[config.mk]
export PLATFORM = ihp-sg13g2
export DESIGN_NAME = mux32_rr_sched
export DESIGN_NICKNAME = d
export VERILOG_FILES = /design/src/rtl/mux32_rr_sched_pkg.sv /design/src/rtl/mux32_rr_sched_mux.sv /design/src/rtl/mux32_rr_sched_pick.sv /design/src/rtl/mux32_rr_sched.sv
export SDC_FILE = /design/constraint.sdc
export NUM_CORES = 1
export LEC_CHECK = 0
export BUFFER_PORTS_ARGS = -buffer_cell sg13g2_buf_2
export CAP_MARGIN = 20
export CORE_MARGIN = 18
export CORE_UTILIZATION = 52
export DETAILED_ROUTE_END_ITERATION = 6
export PLACE_DENSITY_LB_ADDON = 0.2
export SYNTH_ARGS = -nofsm -noshare
export SYNTH_HDL_FRONTEND = slang
export SYNTH_SLANG_ARGS = --single-unit
[constraint.sdc]
create_clock -name clk_i -period 3.6 [get_ports clk_i]
set_input_delay 0.54 -clock clk_i [delete_from_list [all_inputs] [get_ports clk_i]]
set_output_delay 0.54 -clock clk_i [all_outputs]
set_load 0.03 [all_outputs]
[src/rtl/mux32_rr_sched_pkg.sv]
// Shared types for the 32-way round-robin scheduler: requester count,
// index type and the output-slot state encoding.
package mux_sched_pkg;

   localparam int NREQ = 32;
   localparam int IDXW = 5;

   typedef logic [IDXW-1:0] idx_t;
   typedef logic [NREQ-1:0] reqvec_t;

   typedef enum logic {EMPTY, FULL} slot_state_t;

   function automatic reqvec_t onehot(input idx_t i);
      return reqvec_t'(1) << i;
   endfunction

endpackage

[src/rtl/mux32_rr_sched_mux.sv]
// Shared 32:1 N-bit selection datapath driven by the scheduler's winner.
module mux32to1_n
   import mux_sched_pkg::*;
#(
   parameter int N = 4
) (
   input  logic [N-1:0] data_i [NREQ],
   input  idx_t         sel,
   output logic [N-1:0] data_o
);

   logic [N-1:0] masked [NREQ];

   // AND-OR tree keeps the select path balanced instead of a priority chain
   for (genvar gi = 0; gi < NREQ; gi++) begin : g_mask
      assign masked[gi] = (sel == idx_t'(gi)) ? data_i[gi] : '0;
   end

   always_comb begin
      data_o = '0;
      for (int i = 0; i < NREQ; i++) begin
         data_o = data_o | masked[i];
      end
   end

endmodule

[src/rtl/mux32_rr_sched_pick.sv]
// Combinational rotate-priority finder: first set request strictly after
// ptr, wrapping around so that ptr itself is examined last.
module rr_pick32
   import mux_sched_pkg::*;
(
   input  logic [NREQ-1:0] req,
   input  idx_t            ptr,
   output logic            any,
   output idx_t            idx
);

   idx_t              start;
   logic [2*NREQ-1:0] dbl;
   logic [NREQ-1:0]   rot;
   idx_t              off;

   assign start = ptr + idx_t'(1);
   assign dbl   = {req, req};
   // rot[0] is the requester right after ptr, rot[31] is ptr itself
   assign rot   = dbl[start +: NREQ];
   assign any   = |req;

   always_comb begin
      off = '0;
      for (int i = NREQ - 1; i >= 0; i--) begin
         if (rot[i]) begin
            off = idx_t'(i);
         end
      end
   end

   assign idx = start + off;

endmodule

[src/rtl/mux32_rr_sched.sv]
// Round-robin scheduler over 32 requesters with bounded burst lock; the
// winner's word is captured into a single valid/ready output slot.
module mux32_rr_sched
   import mux_sched_pkg::*;
#(
   parameter int N         = 4,
   parameter int ADDRESS   = 5,
   parameter int MAX_BURST = 4
) (
   input  logic               clk_i,
   input  logic               rst_i,
   input  logic [NREQ-1:0]    req_i,
   input  logic [NREQ-1:0]    lock_i,
   input  logic [N-1:0]       data_i [NREQ],
   output logic [NREQ-1:0]    gnt_o,
   output logic               valid_o,
   input  logic               ready_i,
   output logic [N-1:0]       data_o,
   output logic [ADDRESS-1:0] sel_o
);

   localparam int CW = (MAX_BURST > 1) ? $clog2(MAX_BURST) : 1;
   localparam logic [CW-1:0] CNT_LAST = CW'(MAX_BURST - 1);

   slot_state_t   state_q;
   logic [N-1:0]  data_q;
   idx_t          sel_q;
   idx_t          ptr_q;
   logic [CW-1:0] cnt_q;
   logic [CW-1:0] cnt_d;
   logic          burst_act_q;

   logic          rr_any;
   idx_t          rr_idx;
   logic          burst_ok;
   idx_t          win;
   logic          slot_free;
   logic          cap;
   logic [N-1:0]  mux_out;

   rr_pick32 u_pick (
      .req (req_i),
      .ptr (ptr_q),
      .any (rr_any),
      .idx (rr_idx)
   );

   mux32to1_n #(.N(N)) u_mux (
      .data_i (data_i),
      .sel    (win),
      .data_o (mux_out)
   );

   // The owner keeps the slot only while it still requests, still holds
   // its lock, and has not yet used up its burst allowance.
   assign burst_ok  = burst_act_q && req_i[ptr_q] && lock_i[ptr_q] && (cnt_q < CNT_LAST);
   assign win       = burst_ok ? ptr_q : rr_idx;
   assign slot_free = (state_q == EMPTY) || ready_i;
   assign cap       = rr_any && slot_free;
   assign cnt_d     = burst_ok ? (cnt_q + CW'(1)) : '0;

   assign gnt_o = (cap && !rst_i) ? onehot(win) : '0;

   always_ff @(posedge clk_i) begin
      if (rst_i) begin
         state_q     <= EMPTY;
         data_q      <= '0;
         sel_q       <= '0;
         ptr_q       <= idx_t'(NREQ - 1);
         cnt_q       <= '0;
         burst_act_q <= 1'b0;
      end else begin
         case (state_q)
            EMPTY: begin
               if (cap) begin
                  state_q <= FULL;
               end
            end
            FULL: begin
               if (ready_i && !cap) begin
                  state_q <= EMPTY;
               end
            end
            default: state_q <= EMPTY;
         endcase
         if (cap) begin
            data_q      <= mux_out;
            sel_q       <= win;
            ptr_q       <= win;
            cnt_q       <= cnt_d;
            burst_act_q <= lock_i[win];
         end
      end
   end

   assign valid_o = (state_q == FULL);
   assign data_o  = data_q;
   assign sel_o   = sel_q;

endmodule

==> run summary, run 1 <==
Worst EP arrival -> 4250 ps
Area of the core -> 25700 um^2
Max frequency -> 0.236 GHz
Setup WS post-layout -> -630 ps
Synth Instances -> 996
Router iterations before antenna repair -> 5
Worst slew pin tran -> 404 ps
Fin cells -> 1657
Tap Count -> 0
Via-per-instance ratio -> 7.24
Die Span Y -> 198 um
Register area share after synthesis -> 0.0644
Final Setup Violations -> 38
Aggregate global-route resource usage -> 0.173
RSZ-0062 raised after global routing -> true
Max-slew violations -> 0
Initial cell density of the core -> 0.533
Synthesized area per cell -> 13.8 um^2
GPL Wtd Cong -> 0.634
Final period util -> 1.18
Max-fanout violation count -> 0
Slew margin rel. -> 0.839
# IOs -> 237
Largest net degree at the start of global routing -> 9
Num rows -> 42
Post-synth cell types -> 38
Final hold vios -> 0
Crit path top cell by count -> buf_1
Status -> finished, violations left
Metal4 wire length -> 8.11 mm
Layout net count -> 1852
Worst-Skew Late Latency -> 140 ps
CP Data Required Time -> 3620 ps
CP max FO -> 7
Worst hold path class -> flop to flop
Max_cap viols -> 0
First-pass GRT wire length -> 77.9 mm
Crit start category -> flop
Placed Cells -> 1535
Leading area contributor after synthesis -> mux4_1
IO Port Bufs -> 236
CP Class -> flop to flop
Vias in the first global route -> 10588
WL Metal2 -> 26.1 mm
TritonCTS Buffers -> 5
Num Clock Sinks -> 18
Critical path endpoint category -> flop
CTS tree -> built
Failing checks -> setup timing
H-tree depth -> 2
DR iter-0 viols -> 1475
Post-Route WL -> 59.4 mm
Via count -> 12001
Post-detail-place hpwl -> 42.3 mm
Area grow syn2layout -> 51.5%
ANT cells -> 0
Synth area leaders -> mux4_1 27%, mux2_1 7.5%, dfrbpq_1 6.4%
Post-route clock skew -> 2.62 ps
Metal3 wire length -> 24.3 mm
Wirelength per Cell -> 35.9 um
Yosys warning total -> 1
Fraction of layout cells with a size suffix above 1 -> 0.311
Die ar. -> 39300 um^2
Mapped Area -> 13700 um^2
Grt total ovfl -> 0
Max clock buf depth -> 2
Clock-pin slew on the worst setup and hold paths -> 30 ps
#FFs+latches synth -> 18
CP peak stage delay -> 270 ps
Top cell type's share of synthesized area -> 0.273
Die Wd -> 198 um
Min Tclk post-route -> 4230 ps
CP max stage cell -> mux4_1
Post-route DRC -> 0
Most frequent cells in the layout -> 365 x buf_1, 290 x buf_2, 98 x mux4_1
Post-route ant nets -> 0
Initial antenna violation count -> 0
Leading cell type in the layout, fill and taps excluded -> buf_1
CTS root buf -> buf_8
Hold_buf cts -> 0
state kept, by name, summed over array words and instances (netlist names):
name and cells:
valid_o 1, sel_o 5, cnt_q 2, ptr_q 5, burst_act_q 1, data_o 4
worst paths after layout:
path | endpoint | slack, ps | start | cells after the start
worst max-delay path | ptr_q[2] | -630 | ptr_q[1] | 37
worst min-delay path | cnt_q[1] | 310 | cnt_q[1] | 2
worst max register to register | ptr_q[2] | -630 | ptr_q[1] | 37
worst min register to register | cnt_q[1] | 310 | cnt_q[1] | 2
per-stage QoR:
stage / worst slack (ps) / area [um^2] / hold slack, ps / util / TNS [ps]
final: -630 / 20700 / 307 / 0.808 / -18850
after global routing: -880 / 20700 / 318 / 0.808 / -23550
after CTS: -258 / 19800 / 284 / 0.772 / -7230
after detailed placement: -425 / 18600 / 277 / 0.725 / -10210
after global placement: -326 / 18600 / 274 / 0.725 / -7280
after floorplan: 0.793 / 14000 / 265 / - / 0
critical path, delay by kind of cell, from the launching register on:
family,cells,cell delay [ps]
xor gates and xnor gates,2,240
muxes,1,270
AOI/OAI and AO/OA,4,630
and+or+nand+nor,7,860
DFF,1,250
buffers and inverters,23,1830
logic make-up (layout without fill, tap and decap cells):
| kind of cell | Yosys count | in the layout | share of synthesized area |
|---|---|---|---|
| AOI/OAI and AO/OA | 193 | 193 | 0.145 |
| xor gates and xnor gates | 15 | 15 | 0.0159 |
| buffers and inverters | 173 | 817 | 0.122 |
| DFF | 18 | 18 | 0.0644 |
| muxes | 155 | 155 | 0.348 |
| other | 1 | 18 | 0.000530 |
| and+or+nand+nor | 441 | 441 | 0.304 |
final cells by class:
class | instances | area, um^2
Clock inverter | 2 | 10.9
Multi-Input combinational cell | 804 | 11500
Inverter | 40 | 221
Timing Repair Buffer | 770 | 7870
Fill cell | 948 | 4930
Tie cell | 18 | 131
Sequential cell | 18 | 885
Clock buffer | 5 | 118
cell usage after synthesis (all sizes together):
cell and n:
buf 133, mux4 98, nor2 86, nand2 70, o21ai 63, a21oi 58
mux2 57, nor3 52, a22oi 41, inv 40, nand3 34, nand4 34
nor4 30, and2 29, nor2b 23, and3 20, a21o 18, dfrbpq 18
nand2b 15, or2 14, xnor2 14, a221oi 13, and4 11, or3 11
nand3b 7, or4 5, tiehi 1, xor2 1
layer usage:
metal	track usage	share of wire	vias to the layer above
Metal1	-	-	5169
Metal2	0.422	0.44	5583
Metal3	0.268	0.41	1168
Metal4	0.0138	0.14	81
Metal5	0.00473	0.015	-
timing repair:
item / 4_1_cts / 5_1_grt
endpoints found under the hold margin: 0 / 0
pin swaps: 58 / 75
gates resized for setup: 110 / 75
setup endpoints to repair: 37 / 38
setup buffers: 58 / 68
Power of run 1 is left out: the tool's default activity adds up to more than one toggle a clock period on the data nets, which glitch-free logic cannot reach.
==> inputs of run 2 (changes only) <==
Settings changed: CELL_PAD_IN_SITES_DETAIL_PLACEMENT set to 1, CELL_PAD_IN_SITES_GLOBAL_PLACEMENT set to 1, CORE_UTILIZATION 52 to 39, HOLD_SLACK_MARGIN set to 0.06.
==> run 2 against run 1 <==
- the run still ends with setup timing unresolved
- maximum frequency down 4.7%
- via count up 8.5%
- utilization shrank 18 points
- die area is 27% higher
- non-clock buffer count rose by 55
- register-to-register slack lost 40 ps
- design area up 4.4%
- setup slack worse by 210 ps
- global-route usage down 0.57 points
- critical endpoint is now gnt_o[20]
- first-iteration DRC count up 6.5%
- clock-buffer cell count unchanged
==> run summary, run 2 (same netlist as run 1, synthesis figures left out) <==
Hold slack -> 298 ps (was 307 ps)
IO Port Bufs -> 236 (unchanged)
Metal3 wire length -> 30.2 mm (was 24.3 mm)
ANT cells -> 0 (unchanged)
Post-Place Worst Slack -> -534 ps (was -425 ps)
Worst-Skew Late Latency -> 140 ps (about the same)
Grt total ovfl -> 0 (unchanged)
Worst EP arrival -> 3900 ps (was 4250 ps)
Router iterations before antenna repair -> 5 (unchanged)
Layout net count -> 1907 (was 1852)
Worst slew pin tran -> 439 ps (was 404 ps)
Area of the multi-input gates -> 11600 um^2 (was 11500 um^2)
CP max FO -> 6 (was 7)
Max frequency -> 0.225 GHz (was 0.236 GHz)
Post-detail-place hpwl -> 49.3 mm (was 42.3 mm)
# IOs -> 237 (unchanged)
Final Setup Violations -> 42 (was 38)
Buffers & Inverters on Critical Path -> 10 (was 23)
Final hold vios -> 0 (unchanged)
Critical path endpoint category -> output pin (was flop)
Clock-pin slew on the worst setup and hold paths -> 30 ps (about the same)
Wirelength per Cell -> 44.2 um (was 35.9 um)
Post-route ant nets -> 0 (unchanged)
Placed Cells -> 1567 (was 1535)
Area grow syn2layout -> 58.0% (was 51.5%)
Metal4 wire length -> 9.88 mm (was 8.11 mm)
Aggregate global-route resource usage -> 0.167 (was 0.173)
Num rows -> 49 (was 42)
Die Wd -> 223 um (was 198 um)
Leading cell type in the layout, fill and taps excluded -> buf_1 (unchanged)
Post-route clock skew -> 3.83 ps (was 2.62 ps)
Area of the core -> 34600 um^2 (was 25700 um^2)
Max-slew violations -> 0 (unchanged)
First-pass GRT wire length -> 95.1 mm (was 77.9 mm)
Final Instance Area -> 21700 um^2 (was 20700 um^2)
Crit start category -> input port (was flop)
CP max stage cell -> nand4_1 (was mux4_1)
WL Metal2 -> 35.3 mm (was 26.1 mm)
Initial cell density of the core -> 0.396 (was 0.533)
Min Tclk post-route -> 4440 ps (was 4230 ps)
CTS root buf -> buf_8 (unchanged)
CP peak stage delay -> 320 ps (was 270 ps)
CP Data Required Time -> 3060 ps (was 3620 ps)
DR iter-0 viols -> 1571 (was 1475)
CTS tree -> built (unchanged)
Worst hold path class -> flop to flop (unchanged)
Post-Route WL -> 75.7 mm (was 59.4 mm)
Most frequent cells in the layout -> 390 x buf_1, 292 x buf_2, 102 x buf_8 (was 365 x buf_1, 290 x buf_2, 98 x mux4_1)
Max clock buf depth -> 2 (unchanged)
Slew margin rel. -> 0.825 (was 0.839)
Die ar. -> 49900 um^2 (was 39300 um^2)
Largest net degree at the start of global routing -> 9 (unchanged)
Max-fanout violation count -> 0 (unchanged)
Failing checks -> setup timing (unchanged)
Vias in the first global route -> 11617 (was 10588)
Crit-path leading delay family -> buffers and inverters (unchanged)
Reg area -> 885 um^2 (unchanged)
Fin cells -> 1712 (was 1657)
GPL Wtd Cong -> 0.629 (was 0.634)
Die Span Y -> 223 um (was 198 um)
Max_cap viols -> 0 (unchanged)
Final period util -> 1.23 (was 1.18)
Status -> finished, violations left (unchanged)
Filler Cells Inserted -> 2481 (was 948)
RSZ-0062 raised after global routing -> true (unchanged)
H-tree depth -> 2 (unchanged)
Fraction of layout cells with a size suffix above 1 -> 0.327 (was 0.311)
Initial antenna violation count -> 0 (unchanged)
Post-route DRC -> 0 (unchanged)
Tap Count -> 0 (unchanged)
TritonCTS Buffers -> 5 (unchanged)
Cells along the critical path -> buf_4, mux4_1, buf_2, nor2_2, o21ai_1, nand4_1, buf_1, nand4_1, buf_1, a21oi_1, a21o_1, o21ai_1, buf_1, o21ai_1, a21oi_2, buf_2, o21ai_1, buf_2, nor4_2, nand2_2, buf_8, buf_4, nor3_2, buf_8
Placed cell areas -> 18900 um^2 (was 18600 um^2)
Setup WS post-layout -> -838 ps (was -630 ps)
CP Class -> input port to output pin (was flop to flop)
Crit path top cell by count -> o21ai_1 (was buf_1)
Num Clock Sinks -> 18 (unchanged)
Via-per-instance ratio -> 7.60 (was 7.24)
Via count -> 13017 (was 12001)
## run 2: cell types whose count changed in the layout (fill, tap and decap cells not counted), sizes merged
cell  before  now
buf      775  830
## run 2: layout make-up
class,instances,area share
clock inverter,2,0.000503
sequential,18,0.0409
clock buffer,5,0.00545
multi-input combinational,804,0.536
tie,18,0.00603
timing repair buffer,825,0.401
inverter,40,0.0101
## run 2: metrics by stage
stage / util / TNS (ps)
after floorplan: - / 0
after global placement: 0.547 / -11270
after detailed placement: 0.547 / -13960
after CTS: 0.600 / -7830
after global routing: 0.626 / -32460
final: 0.626 / -27400
## run 2: tightest hold or removal path: stages (launching register included)
cell and delay [ps]:
dfrbpq_1 180, a21oi_1 50, nor3_1 30
## run 2: worst paths after layout
path / startpoint / endpoint / slack, ps / cells after the start
setup reg to reg: ptr_q[1] / data_o[1] / -670 / 30
hold reg to reg: cnt_q[1] / cnt_q[1] / 300 / 2
hold / removal: cnt_q[1] / cnt_q[1] / 300 / 2
setup / recovery: req_i[3] / gnt_o[20] / -840 / 24
## run 2: per-layer routing
layer / vias up / share of wire / global-route usage
Metal5: - / 0.0043 / 0.00178
Metal2: 6464 / 0.47 / 0.424
Metal1: 5275 / - / -
Metal4: 32 / 0.13 / 0.0152
Metal3: 1246 / 0.40 / 0.248
## run 2: what timing repair did
item                                    in CTS  in global routing
resized for setup                          149                 95
endpoints found under the setup margin      38                 42
hold buffers                                 0                  0
pin swaps                                   72                 65
setup buffers                               90                 58
Power of run 2 is left out for the same reason.
==> inputs of run 3 (changes only) <==
Settings changed: CORE_UTILIZATION 39 to 40, CTS_BUF_LIST set to sg13g2_buf_2.
==> run 3 against run 2 <==
- the run still ends with setup timing unresolved
- sequential cell count is the same
- routed wire length is 2.1% higher
- first-iteration DRC count up 0.51%
- utilization rose by 0.44 points
- clock skew is 16 ps higher
- sequential share of layout area grew 0.099 points
- non-clock buffer count shrank 54
- design area is 2.4% lower
- hold slack better by 33 ps
- highest routed layer unchanged
==> run summary, run 3 (same netlist as run 1, synthesis figures left out) <==
Max-fanout violation count -> 0 (unchanged)
Area of the core -> 33500 um^2 (was 34600 um^2)
Post-route clock skew -> 19.3 ps (was 3.83 ps)
Hold_buf cts -> 0 (unchanged)
Final Instance Area -> 21100 um^2 (was 21700 um^2)
CP Data Required Time -> 3060 ps (about the same)
Post-route DRC -> 0 (unchanged)
# IOs -> 237 (unchanged)
Setup WS post-layout -> -836 ps (was -838 ps)
Aggregate global-route resource usage -> 0.173 (was 0.167)
Slew margin rel. -> 0.815 (was 0.825)
Max_cap viols -> 0 (unchanged)
DR iter-0 viols -> 1579 (was 1571)
H-tree depth -> 2 (unchanged)
Most frequent cells in the layout -> 350 x buf_1, 295 x buf_2, 98 x mux4_1 (was 390 x buf_1, 292 x buf_2, 102 x buf_8)
IO Port Bufs -> 236 (unchanged)
Leading cell type in the layout, fill and taps excluded -> buf_1 (unchanged)
Status -> finished, violations left (unchanged)
Worst R2R Setup Slack -> -660 ps (was -670 ps)
Die ar. -> 48900 um^2 (was 49900 um^2)
Critical path endpoint category -> output pin (unchanged)
Worst hold stages -> 2 (unchanged)
Area grow syn2layout -> 54.3% (was 58.0%)
Initial antenna violation count -> 0 (unchanged)
Clock-pin slew on the worst setup and hold paths -> 70 ps (was 30 ps)
CTS tree -> built (unchanged)
R2R cell count -> 27 (was 30)
Final core occ -> 0.630 (was 0.626)
Final period util -> 1.23 (about the same)
Worst EP arrival -> 3900 ps (about the same)
Max frequency -> 0.225 GHz (about the same)
Worst-Skew Late Latency -> 230 ps (was 140 ps)
Post-detail-place hpwl -> 47.8 mm (was 49.3 mm)
Filler Cells Inserted -> 2383 (was 2481)
Die Wd -> 221 um (was 223 um)
Crit start category -> flop (was input port)
GPL Wtd Cong -> 0.628 (was 0.629)
Tap Count -> 0 (unchanged)
Post-route ant nets -> 0 (unchanged)
Max clock buf depth -> 2 (unchanged)
Failing checks -> setup timing (unchanged)
CP max FO -> 7 (was 6)
Fin cells -> 1658 (was 1712)
Worst slew pin tran -> 465 ps (was 439 ps)
Grt total ovfl -> 0 (unchanged)
Placed Cells -> 1549 (was 1567)
Via count -> 12887 (was 13017)
Initial cell density of the core -> 0.409 (was 0.396)
Fraction of layout cells with a size suffix above 1 -> 0.318 (was 0.327)
First-pass GRT wire length -> 94.5 mm (was 95.1 mm)
Router iterations before antenna repair -> 5 (unchanged)
RSZ-0062 raised after global routing -> true (unchanged)
Max-slew violations -> 0 (unchanged)
Post-Route WL -> 77.3 mm (was 75.7 mm)
Largest net degree at the start of global routing -> 9 (unchanged)
Die Span Y -> 221 um (was 223 um)
TritonCTS Buffers -> 5 (unchanged)
Via-per-instance ratio -> 7.77 (was 7.60)
Num rows -> 48 (was 49)
Final Setup Violations -> 41 (was 42)
CP Class -> flop to output pin (was input port to output pin)
Placed cell areas -> 18900 um^2 (about the same)
Min Tclk post-route -> 4440 ps (about the same)
ANT cells -> 0 (unchanged)
Final hold vios -> 0 (unchanged)
CTS root buf -> buf_2 (was buf_8)
Wirelength per Cell -> 46.6 um (was 44.2 um)
Worst hold path class -> flop to flop (unchanged)
Num Clock Sinks -> 18 (unchanged)
Layout net count -> 1853 (was 1907)
Vias in the first global route -> 11388 (was 11617)
## run 3: worst paths after layout
kind                               start   endpoint
worst max-delay path            ptr_q[2]   gnt_o[3]
worst min-delay path            sel_o[1]   sel_o[1]
worst max register to register  ptr_q[2]  data_o[0]
worst min register to register  sel_o[1]   sel_o[1]
## run 3: critical path: stages (launching register included)
cell      delay (ps)
dfrbpq_1         220
buf_2            170
buf_1            220
nand2b_1         230
nor3_1            90
nor3_1           260
nand4_1          240
and3_1           140
a221oi_1         210
or4_1            180
a21o_1           170
nand4_1          160
a21oi_2          170
buf_1            120
mux2_1           170
or4_1            220
buf_1            100
nor2_2            70
buf_8            100
buf_2             80
nor2_2            60
buf_2            100
and2_1           100
buf_8             90
## run 3: cell type report
type	instances	area (um^2)	area share
Inverter	40	218	0.0103
Clock inverter	2	10.9	0.000515
Timing Repair Buffer	771	8310	0.393
Clock buffer	5	45.4	0.00215
Tie cell	18	131	0.00618
Multi-Input combinational cell	804	11500	0.546
Sequential cell	18	885	0.0419
## run 3: what timing repair did
action | 4_1_cts | 5_1_grt
pin swaps | 82 | 39
resized for setup | 142 | 55
endpoints found under the setup margin | 37 | 42
gates cloned | 0 | 0
setup buffers | 71 | 40
hold endpoints to repair | 0 | 0
## run 3: routing by layer
layer   vias to the layer above  GRT usage  routed length (um)
Metal5                        -          0                 255
Metal4                       33     0.0163               12000
Metal3                     1390      0.257               30000
Metal2                     6295      0.442               35100
Metal1                     5169          -                   -
## run 3: per-stage QoR
step	worst slack, ps	setup TNS (ps)	hold slack (ps)
3_3_place_gp	-337	-10400	275
2_1_floorplan	0.793	0	265
4_1_cts	-346	-9340	315
3_5_place_dp	-442	-13080	299
5_1_grt	-1000	-33940	349
6_report	-836	-27730	331
Power of run 3 is left out for the same reason.
